`src/rtl/yellow_flag_ctrl.sv`:
```
// Issue sequencer for the combinational yellow flag unit: instruction FIFO, IDLE/EXEC/CAPTURE
// sequencing and the architectural ZNC register. Perf counters exist only with YELLOW_CTRL_PERF_EN.
module yellow_flag_ctrl #(
  parameter int DEPTH = 2,
  parameter int W     = 16
) (
  input  logic         clk,
  input  logic         rst_n,
  input  logic         in_valid,
  output logic         in_ready,
  input  logic [W-1:0] in_ins,
  input  logic [W-1:0] in_ra,
  input  logic [W-1:0] in_rb,
  input  logic         flush,
  output logic [W-1:0] dp_ins,
  output logic [W-1:0] dp_ra,
  output logic [W-1:0] dp_rb,
  output logic [2:0]   dp_znc,
  input  logic [2:0]   dp_out,
  output logic [2:0]   znc,
  output logic         done,
  output logic         br_valid,
  output logic         br_taken,
  output logic         busy
`ifdef YELLOW_CTRL_PERF_EN
  ,
  output logic [15:0]  retired_cnt,
  output logic [15:0]  taken_cnt,
  input  logic         clr_cnt
`endif
);
  localparam int PW = $clog2(DEPTH);
  localparam int CW = PW + 1;
  localparam logic [CW-1:0] DEPTH_C = CW'(DEPTH);
  localparam logic [CW-1:0] ONE_C   = CW'(1);
  localparam logic [PW-1:0] PONE_C  = PW'(1);

  typedef enum logic [1:0] {S_IDLE, S_EXEC, S_CAPT} state_t;

  state_t        state_q, state_d;
  logic [CW-1:0] count_q, count_d;
  logic [PW-1:0] wr_ptr_q, wr_ptr_d, rd_ptr_q, rd_ptr_d;
  logic          in_ready_q;
  logic [W-1:0]  dp_ins_q, dp_ra_q, dp_rb_q;
  logic [2:0]    znc_q;
  logic [W-1:0]  ins_mem [DEPTH];
  logic [W-1:0]  ra_mem  [DEPTH];
  logic [W-1:0]  rb_mem  [DEPTH];

  logic       push, pop, capt_live, flag_op, br_op;
  logic [3:0] op;

  assign op        = dp_ins_q[15:12];
  assign flag_op   = (op == 4'hA) || (op == 4'hB) || (op == 4'hC);
  assign br_op     = (op == 4'hD);
  assign push      = rst_n && in_valid && in_ready_q && !flush;
  // Reset or flush during CAPTURE kills the retirement outright.
  assign capt_live = rst_n && !flush && (state_q == S_CAPT);

  always_comb begin
    state_d  = state_q;
    pop      = 1'b0;
    count_d  = count_q;
    wr_ptr_d = wr_ptr_q;
    rd_ptr_d = rd_ptr_q;
    case (state_q)
      S_IDLE: begin
        if (count_q != '0) begin
          pop     = 1'b1;
          state_d = S_EXEC;
        end
      end
      S_EXEC: state_d = S_CAPT;
      S_CAPT: begin
        if (count_q != '0) begin
          pop     = 1'b1;
          state_d = S_EXEC;
        end else begin
          state_d = S_IDLE;
        end
      end
      default: state_d = S_IDLE;
    endcase
    if (flush) begin
      pop      = 1'b0;
      state_d  = S_IDLE;
      count_d  = '0;
      wr_ptr_d = '0;
      rd_ptr_d = '0;
    end else begin
      if (push) begin
        count_d  = count_d + ONE_C;
        wr_ptr_d = wr_ptr_q + PONE_C;
      end
      if (pop) begin
        count_d  = count_d - ONE_C;
        rd_ptr_d = rd_ptr_q + PONE_C;
      end
    end
  end

  always_ff @(posedge clk) begin
    if (!rst_n) state_q <= S_IDLE;
    else        state_q <= state_d;
  end

  always_ff @(posedge clk) begin
    if (!rst_n) begin
      count_q    <= '0;
      wr_ptr_q   <= '0;
      rd_ptr_q   <= '0;
      in_ready_q <= 1'b0;
      znc_q      <= 3'b000;
      dp_ins_q   <= '0;
      dp_ra_q    <= '0;
      dp_rb_q    <= '0;
    end else begin
      count_q    <= count_d;
      wr_ptr_q   <= wr_ptr_d;
      rd_ptr_q   <= rd_ptr_d;
      in_ready_q <= (count_d < DEPTH_C);
      if (pop) begin
        dp_ins_q <= ins_mem[rd_ptr_q];
        dp_ra_q  <= ra_mem[rd_ptr_q];
        dp_rb_q  <= rb_mem[rd_ptr_q];
      end
      if (capt_live && flag_op) znc_q <= dp_out;
    end
  end

  always_ff @(posedge clk) begin
    if (push) begin
      ins_mem[wr_ptr_q] <= in_ins;
      ra_mem[wr_ptr_q]  <= in_ra;
      rb_mem[wr_ptr_q]  <= in_rb;
    end
  end

  assign in_ready = in_ready_q;
  assign dp_ins   = dp_ins_q;
  assign dp_ra    = dp_ra_q;
  assign dp_rb    = dp_rb_q;
  assign znc      = znc_q;
  assign dp_znc   = znc_q;
  assign done     = capt_live;
  assign br_valid = capt_live && br_op;
  assign br_taken = capt_live && br_op && ((znc_q & dp_ins_q[2:0]) != 3'b000);
  assign busy     = (count_q != '0) || (state_q != S_IDLE);

`ifdef YELLOW_CTRL_PERF_EN
  logic [15:0] retired_cnt_q, taken_cnt_q;

  // Clear dominates a coincident increment.
  always_ff @(posedge clk) begin
    if (!rst_n) begin
      retired_cnt_q <= '0;
      taken_cnt_q   <= '0;
    end else begin
      if (clr_cnt)   retired_cnt_q <= '0;
      else if (done) retired_cnt_q <= retired_cnt_q + 16'd1;
      if (clr_cnt)                    taken_cnt_q <= '0;
      else if (br_valid && br_taken)  taken_cnt_q <= taken_cnt_q + 16'd1;
    end
  end

  assign retired_cnt = retired_cnt_q;
  assign taken_cnt   = taken_cnt_q;
`endif
endmodule

```
`config.mk`:
```
export PLATFORM = ihp-sg13g2
export DESIGN_NAME = yellow_flag_ctrl
export DESIGN_NICKNAME = d
export VERILOG_FILES = /design/src/rtl/yellow_flag_ctrl.sv
export SDC_FILE = /design/constraint.sdc
export NUM_CORES = 1
export LEC_CHECK = 0
export BUFFER_PORTS_ARGS = -buffer_cell sg13g2_buf_2
export CORE_MARGIN = 20
export CORE_UTILIZATION = 50
export CTS_CLUSTER_SIZE = 8
export DETAILED_ROUTE_END_ITERATION = 10
export PLACE_DENSITY = 0.74
export SYNTH_ARGS = -nofsm -noshare
export SYNTH_HDL_FRONTEND = slang
export SYNTH_SLANG_ARGS = --single-unit
```
`constraint.sdc`:
```
create_clock -name clk -period 1.8 [get_ports clk]
set_input_delay 0.54 -clock clk [delete_from_list [all_inputs] [get_ports clk]]
set_output_delay 0.54 -clock clk [all_outputs]
set_load 0.01 [all_outputs]
```
### After elaboration in Yosys (flattened, before gate mapping)

Memory sizes are Yosys's and may differ from the RTL's. A register that Yosys moved wholly into a read port is not among the register bits.
Index checks and enable logic that the tools add are counted.
W data, S select, Z words.

* memories kept: 3
* input port bits: 55
* flip-flop bits (word level): 10
* memory bits (writable): 96
* output and inout port bits: 59
* logic and storage cells: 56

Memories
* ins_mem: words 2, width 16, rd ports 1, clocked after memory_dff 1, wr ports 1, line 46 `logic [W-1:0] ins_mem [DEPTH];`
* ra_mem: words 2, width 16, rd ports 1, clocked after memory_dff 1, wr ports 1, line 47 `logic [W-1:0] ra_mem [DEPTH];`
* rb_mem: words 2, width 16, rd ports 1, clocked after memory_dff 1, wr ports 1, line 48 `logic [W-1:0] rb_mem [DEPTH];`

* magnitude comparators: 1
* bitwise logic cells: 2
* reduce and logical (&&, ||, !) cells: 21
* muxes and demuxes: 12
* add/subtract/negate cells: 4
* eq/ne operators: 7

Operators with widths (count)
* $eq A4 B4 Y1 const B: 4
* $mux W2: 5
* $logic_and A1 B1 Y1: 8
* $mux W1: 6
* $pmux W2 S3: 1
* $logic_not A1 Y1: 4
* $reduce_bool A2 Y1: 2
* $reduce_or A2 Y1: 2
* $and A3 B3 Y3: 1
* $logic_or A1 B1 Y1: 3
* $reduce_bool A3 Y1: 1
* $add A1 B1 Y1 const B: 2
* $add A2 B1 Y2 const B: 1
* $eq A2 B1 Y1 const B: 1
* $eq A2 B2 Y1 const B: 1
* $logic_not A2 Y1: 1
* $lt A2 B2 Y1 const B: 1
* $ne A2 B2 Y1 const B: 1
* $sub A2 B1 Y2 const B: 1
* $not A1 Y1: 1

### Logic depth before layout (Yosys ltp)

Gate-level depths: netlist of run 1.

* word-level depth: 9
* depth in mapped cells: 7

### Worst setup path after synthesis of run 1

No wires, ideal clock.

* path kind: input to output
* start: input port flush
* end: output port br_taken
* stages: 5
* slack: 76 ps
* arrival: 1184 ps
* data required time: 1260 ps
* path through: nand2b_1 -> buf_4 -> nor3_2 -> and4_1 -> nor2b_1

* cells in the longest elaborated chain, start to end: 5

RTL lines
* start: declaration: line 14 `input logic flush,`
* $logic_not A1 Y1: line 58 `assign capt_live = rst_n && !flush && (state_q == S_CAPT);`
* $logic_and A1 B1 Y1 (2 in a row): line 58
* net done: line 21 `output logic done,`
* $logic_and A1 B1 Y1
* net br_valid: line 22 `output logic br_valid,`
* $logic_and A1 B1 Y1: line 147 `assign br_taken = capt_live && br_op && ((znc_q & dp_ins_q[2:0]) != 3'b000);`
* end: declaration: line 23 `output logic br_taken,`

The timed path passes the listed nets, and every way through them passes these cells.

### Worst setup path in the final report of run 1

* start: input port flush
* end: output port br_taken

* cells in the longest elaborated chain, start to end: 5

RTL lines (line)
* $logic_not A1 Y1: 58
* $logic_and A1 B1 Y1 (2 in a row): 58
* $logic_and A1 B1 Y1 (2 in a row): 147

Every way passes these cells.

==> results.json, run 1 <==
{
  "status": "finished with violations",
  "violations": "fanout limit",
  "yosysUniqueCellTypes": 25,
  "r2r_end": "dp_rb[8]",
  "ys_seq_area_frac": 0.6093,
  "via_per_inst": 5.097,
  "r2r_slack_ns": 0.54,
  "holdBufCountCts": 0,
  "reg2regPathDepth": 7,
  "worstPathArrival_ns": 1.19,
  "skew_ns": 0.002562,
  "worst_slew_pin_slew_ns": 0.2254,
  "cts_tree": "done",
  "cp_max_fo": 3,
  "clock_latency_ns": 0.37,
  "ys.flop_type": "dfrbpq_1",
  "cts_root_buf": "buf_8",
  "core_area_sq_um": 23730,
  "grt_max_degree": 17,
  "max_freq_mhz": 577.7,
  "clkTransAtPathRegs_ns": 0.02,
  "synth_top_cells_by_area": "dfrbpq_1, mux2_1, and2_1, a21oi_1, nor2b_1",
  "startpoint_type": "primary input",
  "synthXorXnorAreaFrac": 0.003517,
  "first_global_vias": 5179,
  "cts_buffer_depth": 3,
  "cp.required_ns": 1.26,
  "criticalPathCategory": "in -> out",
  "rsz0062_at_grt": "no",
  "num_rows": 40,
  "slew_headroom": 0.9101,
  "initial_core_util": 0.5217,
  "synth_compound_area_frac": 0.03957,
  "cts_setup_buffers": 0,
  "fin_nets": 975,
  "p_seq_frac": 0.547,
  "antenna_found_initial": 0,
  "synth_warnings": 1,
  "timing.final.ws_setup_ns": 0.06900,
  "cts_buffers": 49,
  "min_from": "state_q[1]",
  "taps": 0,
  "p_leak_uw": 0.5878,
  "power.density_nw_per_um2": 595.0,
  "place_inst": 869,
  "grt_usage": 0.07526,
  "min_delay_path_depth": 1,
  "drt-total-wl_mm": 21.57,
  "synth_common_cells": "dfrbpq_1, mux2_1, nor2_1",
  "syn_avg_cell_area_sq_um": 21.31,
  "drtIter0Drc": 155,
  "die_w_um": 197.4,
  "vdd_ir_drop_max_mv": 4.247,
  "syn_area_sq_um": 12380,
  "wl_per_cell_um": 23.34,
  "tns_ns": 0,
  "min-delay-path-class": "reg -> reg",
  "fin_crit_ns": 1.731,
  "die_h_um": 197.4,
  "yosysMostFrequentCell": "dfrbpq_1",
  "drive_above_1_share": 0.1926,
  "r2r_start": "count_q[1]",
  "fin_util": 0.6780,
  "whs_endpoint": "state_q[1]",
  "maxSlewViolCount": 0,
  "p_sw_frac": 0.1537,
  "grt_overflow": 0,
  "yosys.area.top_type": "dfrbpq_1",
  "antenna_left": 0,
  "dp_hpwl_mm": 16.92,
  "netlist.area_leader.share": 0.6093,
  "diodes": 0,
  "drc": 0,
  "gp_congestion": 0.5329,
  "drv_fanout": 1,
  "die_area_sq_um": 38950,
  "synth_comb_area_leader": "simple AND/OR/NAND/NOR gates",
  "firstDrtPassIters": 4,
  "cell_internal_pwr_uw": 8102,
  "end_kind": "output pin",
  "portBuffers": 113,
  "ios": 114,
  "synth-simple-area-share": 0.1581,
  "vias": 4710,
  "synth_mux_area_frac": 0.1465,
  "synth_seq_cells": 154,
  "synthesis.instances": 581,
  "period_share": 0.9617,
  "htreeDepth": 5,
  "switchingPower_uw": 1471,
  "post_cts_resized": 0,
  "pre_cts_ws_ns": 0.07167,
  "finalHoldViolCount": 0,
  "combinationalPowerShare": 0.061,
  "clkPwrFrac": 0.392,
  "max_cap_viol_count": 0,
  "grt_pass1_wl_mm": 33.69,
  "syn_to_final_growth_pct": 29.95,
  "fin_cells": 924,
  "setup_violations": 0,
  "clock_sinks": 154
}
==> cell usage in the layout (no fill, tap or decap), types with 2 or more instances in the layout <==
cell      instances
and2_1           54
xnor2_1           2
dfrbpq_1        154
buf_8            37
nor3_1           50
nand2b_1          4
nand3_1           3
buf_16           16
buf_1            52
a21oi_1          50
nand2_1           2
buf_2           121
nor2_1           57
tiehi           154
nor2b_1          50
mux2_1          100
nor3_2            2
inv_1             9
==> power groups by stage <==
stage / Clock [uW] / Sequential, uW / Combinational [uW]
after global placement: 0 / 5260 / 555
after floorplan: 0 / 5230 / 439
after CTS: 3810 / 5240 / 579
after global routing: 3950 / 5260 / 651
after detailed placement: 0 / 5280 / 573
final: 3760 / 5240 / 582
==> final cells by class <==
class,count,area [sq um]
flip-flops and latches,154,7544
fillers,1117,7642
repair buffers,177,1569
clock inverters,6,32.66
multi-input cells,381,4306
inverters,3,16.33
tie cells,154,1118
clock buffers,49,1504
==> worst max-delay path by stage <==
stage	start	to	slack, ns	cells past startpoint
after CTS	flush	br_taken	0.07	6
after floorplan	flush	br_taken	0.08	5
after global placement	flush	br_taken	0.1	6
final	flush	br_taken	0.07	6
after global routing	flush	br_taken	0.01	6
after detailed placement	flush	br_taken	0.07	6
==> routing by layer <==
metal   GRT usage  wire [um]
Metal2     0.1886      11870
Metal3     0.1201       9510
Metal4          0        191
Metal5          0          0
==> stage by stage <==
| stage | total power [uW] | cell area (sq um) | hold WS (ns) |
|---|---|---|---|
| CTS | 9628 | 16090 | 0.2564 |
| floorplan | 5665 | 13490 | 0.2360 |
| global route | 9868 | 16090 | 0.2611 |
| finish | 9574 | 16090 | 0.2554 |
| global placement | 5812 | 14550 | 0.2473 |
| detailed placement | 5848 | 14550 | 0.2481 |
==> state kept, by name, indices dropped and copies added, names as in the netlist <==
signal    cells
dp_ins       16
rd_ptr_q      1
count_q       2
rb_mem       32
ra_mem       32
state_q       2
ins_mem      32
dp_rb        16
dp_ra        16
dp_znc        3
wr_ptr_q      1
in_ready      1
==> logic make-up after synthesis <==
group | Yosys count
AO/OA/AOI/OAI | 53
XOR/XNOR | 3
buffers and inverters | 45
flip-flops | 154
multiplexers | 100
other | 1
AND/OR/NAND/NOR | 225
==> critical path, cell delays in order <==
cell	delay (ns)
buf_2	0.07
nand2b_1	0.11
nor3_2	0.09
and4_1	0.18
nor2b_1	0.10
buf_2	0.10
Note: power is estimated with default switching activity, not from simulation.
==> run 2: changes to the inputs <==
- RECOVER_POWER: unset -> 25
==> results.json, run 2 (same netlist as run 1, synthesis figures left out) <==
{
  "status": "finished with violations",
  "violations": "fanout limit",
  "grt_usage": 0.07526,
  "drv_fanout": 1,
  "post_cts_resized": 0,
  "wl_per_cell_um": 23.35,
  "via_per_inst": 5.077,
  "path_cells": "buf_2 > nand2b_1 > nor3_2 > and4_1 > nor2b_1 > buf_2",
  "final_cell_mix": "dfrbpq_1, tiehi, buf_2",
  "max_freq_mhz": 578.2,
  "skew_ns": 0.002717,
  "clock_latency_ns": 0.37,
  "min_delay_path_depth": 1,
  "firstDrtPassIters": 5,
  "cts_buffers": 49,
  "drtIter0Drc": 165,
  "fin_nets": 975,
  "min-delay-path-class": "reg -> reg",
  "holdBufCountCts": 0,
  "initial_core_util": 0.5217,
  "gp_congestion": 0.5329,
  "startpoint_type": "primary input",
  "cts_tree": "done",
  "syn_to_final_growth_pct": 29.28,
  "reg2regPathDepth": 7,
  "cts_setup_buffers": 0,
  "whs_ns": 0.2569,
  "rsz0062_at_grt": "no",
  "taps": 0,
  "num_rows": 40,
  "fin_cells": 924,
  "antenna_found_initial": 0,
  "max_cap_viol_count": 0,
  "r2r_end": "dp_rb[1]",
  "vdd_ir_drop_max_mv": 4.247,
  "multiInputGateArea_sq_um": 4291,
  "drc": 0,
  "setup_violations": 0,
  "crit_top_cell": "buf_2",
  "cts_buffer_depth": 3,
  "first_global_vias": 5179,
  "ios": 114,
  "place_area_sq_um": 14550,
  "slew_headroom": 0.9067,
  "core_area_sq_um": 23730,
  "htreeDepth": 5,
  "maxSlewViolCount": 0,
  "grt_overflow": 0,
  "drive_above_1_share": 0.1656,
  "cp.required_ns": 1.26,
  "finalHoldViolCount": 0,
  "final_area_sq_um": 16010,
  "criticalPathCategory": "in -> out",
  "vias": 4691,
  "critPathTopFamily": "simple AND/OR/NAND/NOR gates",
  "r2r_start": "count_q[1]",
  "drt-total-wl_mm": 21.58,
  "fin_util": 0.6745,
  "end_kind": "output pin",
  "place_inst": 869,
  "cp_max_fo": 3,
  "diodes": 0,
  "cts_root_buf": "buf_8",
  "r2r_slack_ns": 0.40,
  "layout.area.seq_sq_um": 7544,
  "fin_crit_ns": 1.729,
  "whs_endpoint": "state_q[1]",
  "die_area_sq_um": 38950,
  "clock_sinks": 154,
  "portBuffers": 113,
  "power.density_nw_per_um2": 598.0,
  "dp_hpwl_mm": 16.92,
  "min_from": "state_q[1]",
  "clkTransAtPathRegs_ns": 0.02,
  "fillers": 1127,
  "grt_pass1_wl_mm": 33.69,
  "die_w_um": 197.4,
  "slowest_delay_ns": 0.18,
  "cp_num_buf_inv": 2,
  "antenna_left": 0,
  "period_share": 0.9608,
  "p_leak_uw": 0.5891,
  "top_regs": "ins_mem (32), ra_mem (32), rb_mem (32)",
  "worst_slew_pin_slew_ns": 0.2339,
  "tns_ns": 0,
  "slowest_stage": "and4_1",
  "worstPathArrival_ns": 1.19,
  "die_h_um": 197.4,
  "grt_max_degree": 17
}
-- run 2: metal layers --
layer   routed length (um)  vias up  GRT usage
Metal5                   0        -          0
Metal4                 171        0          0
Metal3                9502       34     0.1201
Metal2               11900     2047     0.1886
Metal1                   -     2610          -
-- run 2: layout make-up --
class                           instances  area share
Clock buffer                           49     0.09397
Clock inverter                          6    0.002040
Inverter                                3    0.001020
Multi-Input combinational cell        381      0.2681
Sequential cell                       154      0.4713
Tie cell                              154     0.06983
Timing Repair Buffer                  177     0.09374
-- run 2: worst register-to-register path: stages, from the launching register on --
cell	delay, ns
dfrbpq_1	0.23
nor2_1	0.08
nor3_1	0.10
buf_1	0.24
buf_1	0.22
buf_1	0.17
nor2_1	0.07
nor3_1	0.14
-- run 2: how the worst max path moves through the flow --
stage,cells past startpoint,slack [ns],start,to
final,6,0.07,flush,br_taken
after floorplan,5,0.08,flush,br_taken
after global placement,6,0.1,flush,br_taken
after CTS,6,0.07,flush,br_taken
after global routing,6,0.01,flush,br_taken
after detailed placement,6,0.07,flush,br_taken
-- run 2: per-stage QoR --
| stage | power [uW] | setup slack (ns) |
|---|---|---|
| 2_1_floorplan | 5665 | 0.07643 |
| 3_3_place_gp | 5812 | 0.09694 |
| 3_5_place_dp | 5848 | 0.07167 |
| 4_1_cts | 9628 | 0.06688 |
| 5_1_grt | 9864 | 0.01223 |
| 6_report | 9572 | 0.07063 |
-- run 2: power breakdown --
| part | internal (uW) | total, uW | switching [uW] |
|---|---|---|---|
| registers | 5110 | 5240 | 123 |
| logic | 345 | 578 | 233 |
| clock network | 2640 | 3760 | 1120 |
==> run 3: changes to the inputs <==
- CELL_PAD_IN_SITES_DETAIL_PLACEMENT: unset -> 1
- CELL_PAD_IN_SITES_GLOBAL_PLACEMENT: unset -> 2
- CORE_UTILIZATION: 50 -> 44
- CTS_BUF_LIST: unset -> sg13g2_buf_2 sg13g2_buf_4 sg13g2_buf_8
- PLACE_DENSITY: 0.74 -> unset
- PLACE_DENSITY_LB_ADDON: unset -> 0.1
==> results.json, run 3 (same netlist as run 1, synthesis figures left out) <==
{
  "final_cell_mix": "dfrbpq_1, tiehi, mux2_1",
  "criticalPathCategory": "in -> out",
  "portBuffers": 113,
  "clkTransAtPathRegs_ns": 0.03,
  "clock_latency_ns": 0.30,
  "grt_max_degree": 17,
  "antenna_found_initial": 0,
  "top_regs": "ins_mem (32), ra_mem (32), rb_mem (32)",
  "cts_setup_buffers": 0,
  "switchingPower_uw": 1402,
  "cell_internal_pwr_uw": 7456,
  "drv_fanout": 1,
  "combinationalPowerShare": 0.066,
  "place_inst": 869,
  "num_rows": 43,
  "gp_congestion": 0.5138,
  "final_area_sq_um": 15680,
  "maxSlewViolCount": 0,
  "via_per_inst": 5.105,
  "p_seq_frac": 0.591,
  "violations": "fanout limit",
  "layout.area.seq_sq_um": 7544,
  "whs_ns": 0.2533,
  "fin_cells": 924,
  "setup_violations": 0,
  "cts_buffers": 49,
  "vias": 4717,
  "cp.required_ns": 1.26,
  "core_area_sq_um": 27230,
  "worst_slew_pin_slew_ns": 0.2329,
  "period_share": 0.9577,
  "metal2_length_mm": 12.63,
  "place_area_sq_um": 14610,
  "fillers": 1733,
  "power.density_nw_per_um2": 565.1,
  "vdd_ir_drop_max_mv": 8.536,
  "cp_max_fo": 3,
  "grt_overflow": 0,
  "cts_buffer_depth": 3,
  "end_kind": "output pin",
  "min-delay-path-class": "reg -> reg",
  "holdBufCountCts": 0,
  "grt_usage": 0.07454,
  "wl_metal3_mm": 10.70,
  "p_leak_uw": 0.7294,
  "slew_headroom": 0.9071,
  "diodes": 0,
  "finalHoldViolCount": 0,
  "syn_to_final_growth_pct": 26.61,
  "worstPathArrival_ns": 1.18,
  "post_cts_resized": 0,
  "wl_metal4_um": 26,
  "clkPwrFrac": 0.343,
  "max_freq_mhz": 580.1,
  "drt-total-wl_mm": 23.36,
  "ios": 114,
  "drive_above_1_share": 0.1558,
  "htreeDepth": 5,
  "initial_core_util": 0.4547,
  "taps": 0,
  "wl_per_cell_um": 25.28,
  "clock_sinks": 154,
  "first_global_vias": 5413,
  "max_cap_viol_count": 0,
  "drtIter0Drc": 105,
  "cts_root_buf": "buf_8",
  "timing.final.ws_setup_ns": 0.07612,
  "p_sw_frac": 0.1583,
  "die_w_um": 207.8,
  "startpoint_type": "primary input",
  "status": "finished with violations",
  "tns_ns": 0,
  "fin_nets": 975,
  "die_area_sq_um": 43160,
  "pre_cts_ws_ns": 0.08572,
  "multiInputGateArea_sq_um": 4291,
  "fin_crit_ns": 1.724,
  "cts_tree": "done",
  "rsz0062_at_grt": "no",
  "antenna_left": 0,
  "firstDrtPassIters": 4,
  "dp_hpwl_mm": 18.30,
  "drc": 0,
  "grt_pass1_wl_mm": 36.53,
  "skew_ns": 0.004289,
  "die_h_um": 207.8
}
run 3: cell type report:
cell class | instances | area share
sequential | 154 | 0.4813
multi-input combinational | 381 | 0.2737
timing repair buffer | 177 | 0.09687
clock buffer | 49 | 0.07373
tie | 154 | 0.07130
clock inverter | 6 | 0.002083
inverter | 3 | 0.001042
run 3: per-layer routing:
layer	global-route usage	part of all wire	vias up
Metal3	0.1244	0.46	8
Metal4	0	0.0011	0
Metal1	-	-	2619
Metal2	0.1795	0.54	2090
Metal5	0	0	-
run 3: worst max-delay path, cell delays in order:
cell and delay, ns:
buf_2 0.07, nand2b_1 0.10, nor3_2 0.09, and4_1 0.18, nor2b_1 0.10, buf_2 0.10
run 3: path summary, 6_finish.rpt:
check | start | end | slack (ns) | depth (start not counted)
min | state_q[1] | state_q[1] | 0.25 | 1
min reg2reg | state_q[1] | state_q[1] | 0.25 | 1
max reg2reg | count_q[1] | dp_rb[13] | 0.38 | 7
max | flush | br_taken | 0.08 | 6
run 3: power by group through the flow:
stage	logic [uW]	registers (uW)	clock network, uW
final	586	5240	3040
after global routing	660	5270	3250
after CTS	596	5240	3090
after detailed placement	588	5280	0
after global placement	569	5260	0
after floorplan	439	5230	0
run 3: per-stage QoR:
step,power (uW),utilization
after floorplan,5665,-
after global placement,5825,0.5366
after detailed placement,5864,0.5366
after CTS,8925,0.5803
after global routing,9179,0.5757
final,8859,0.5757
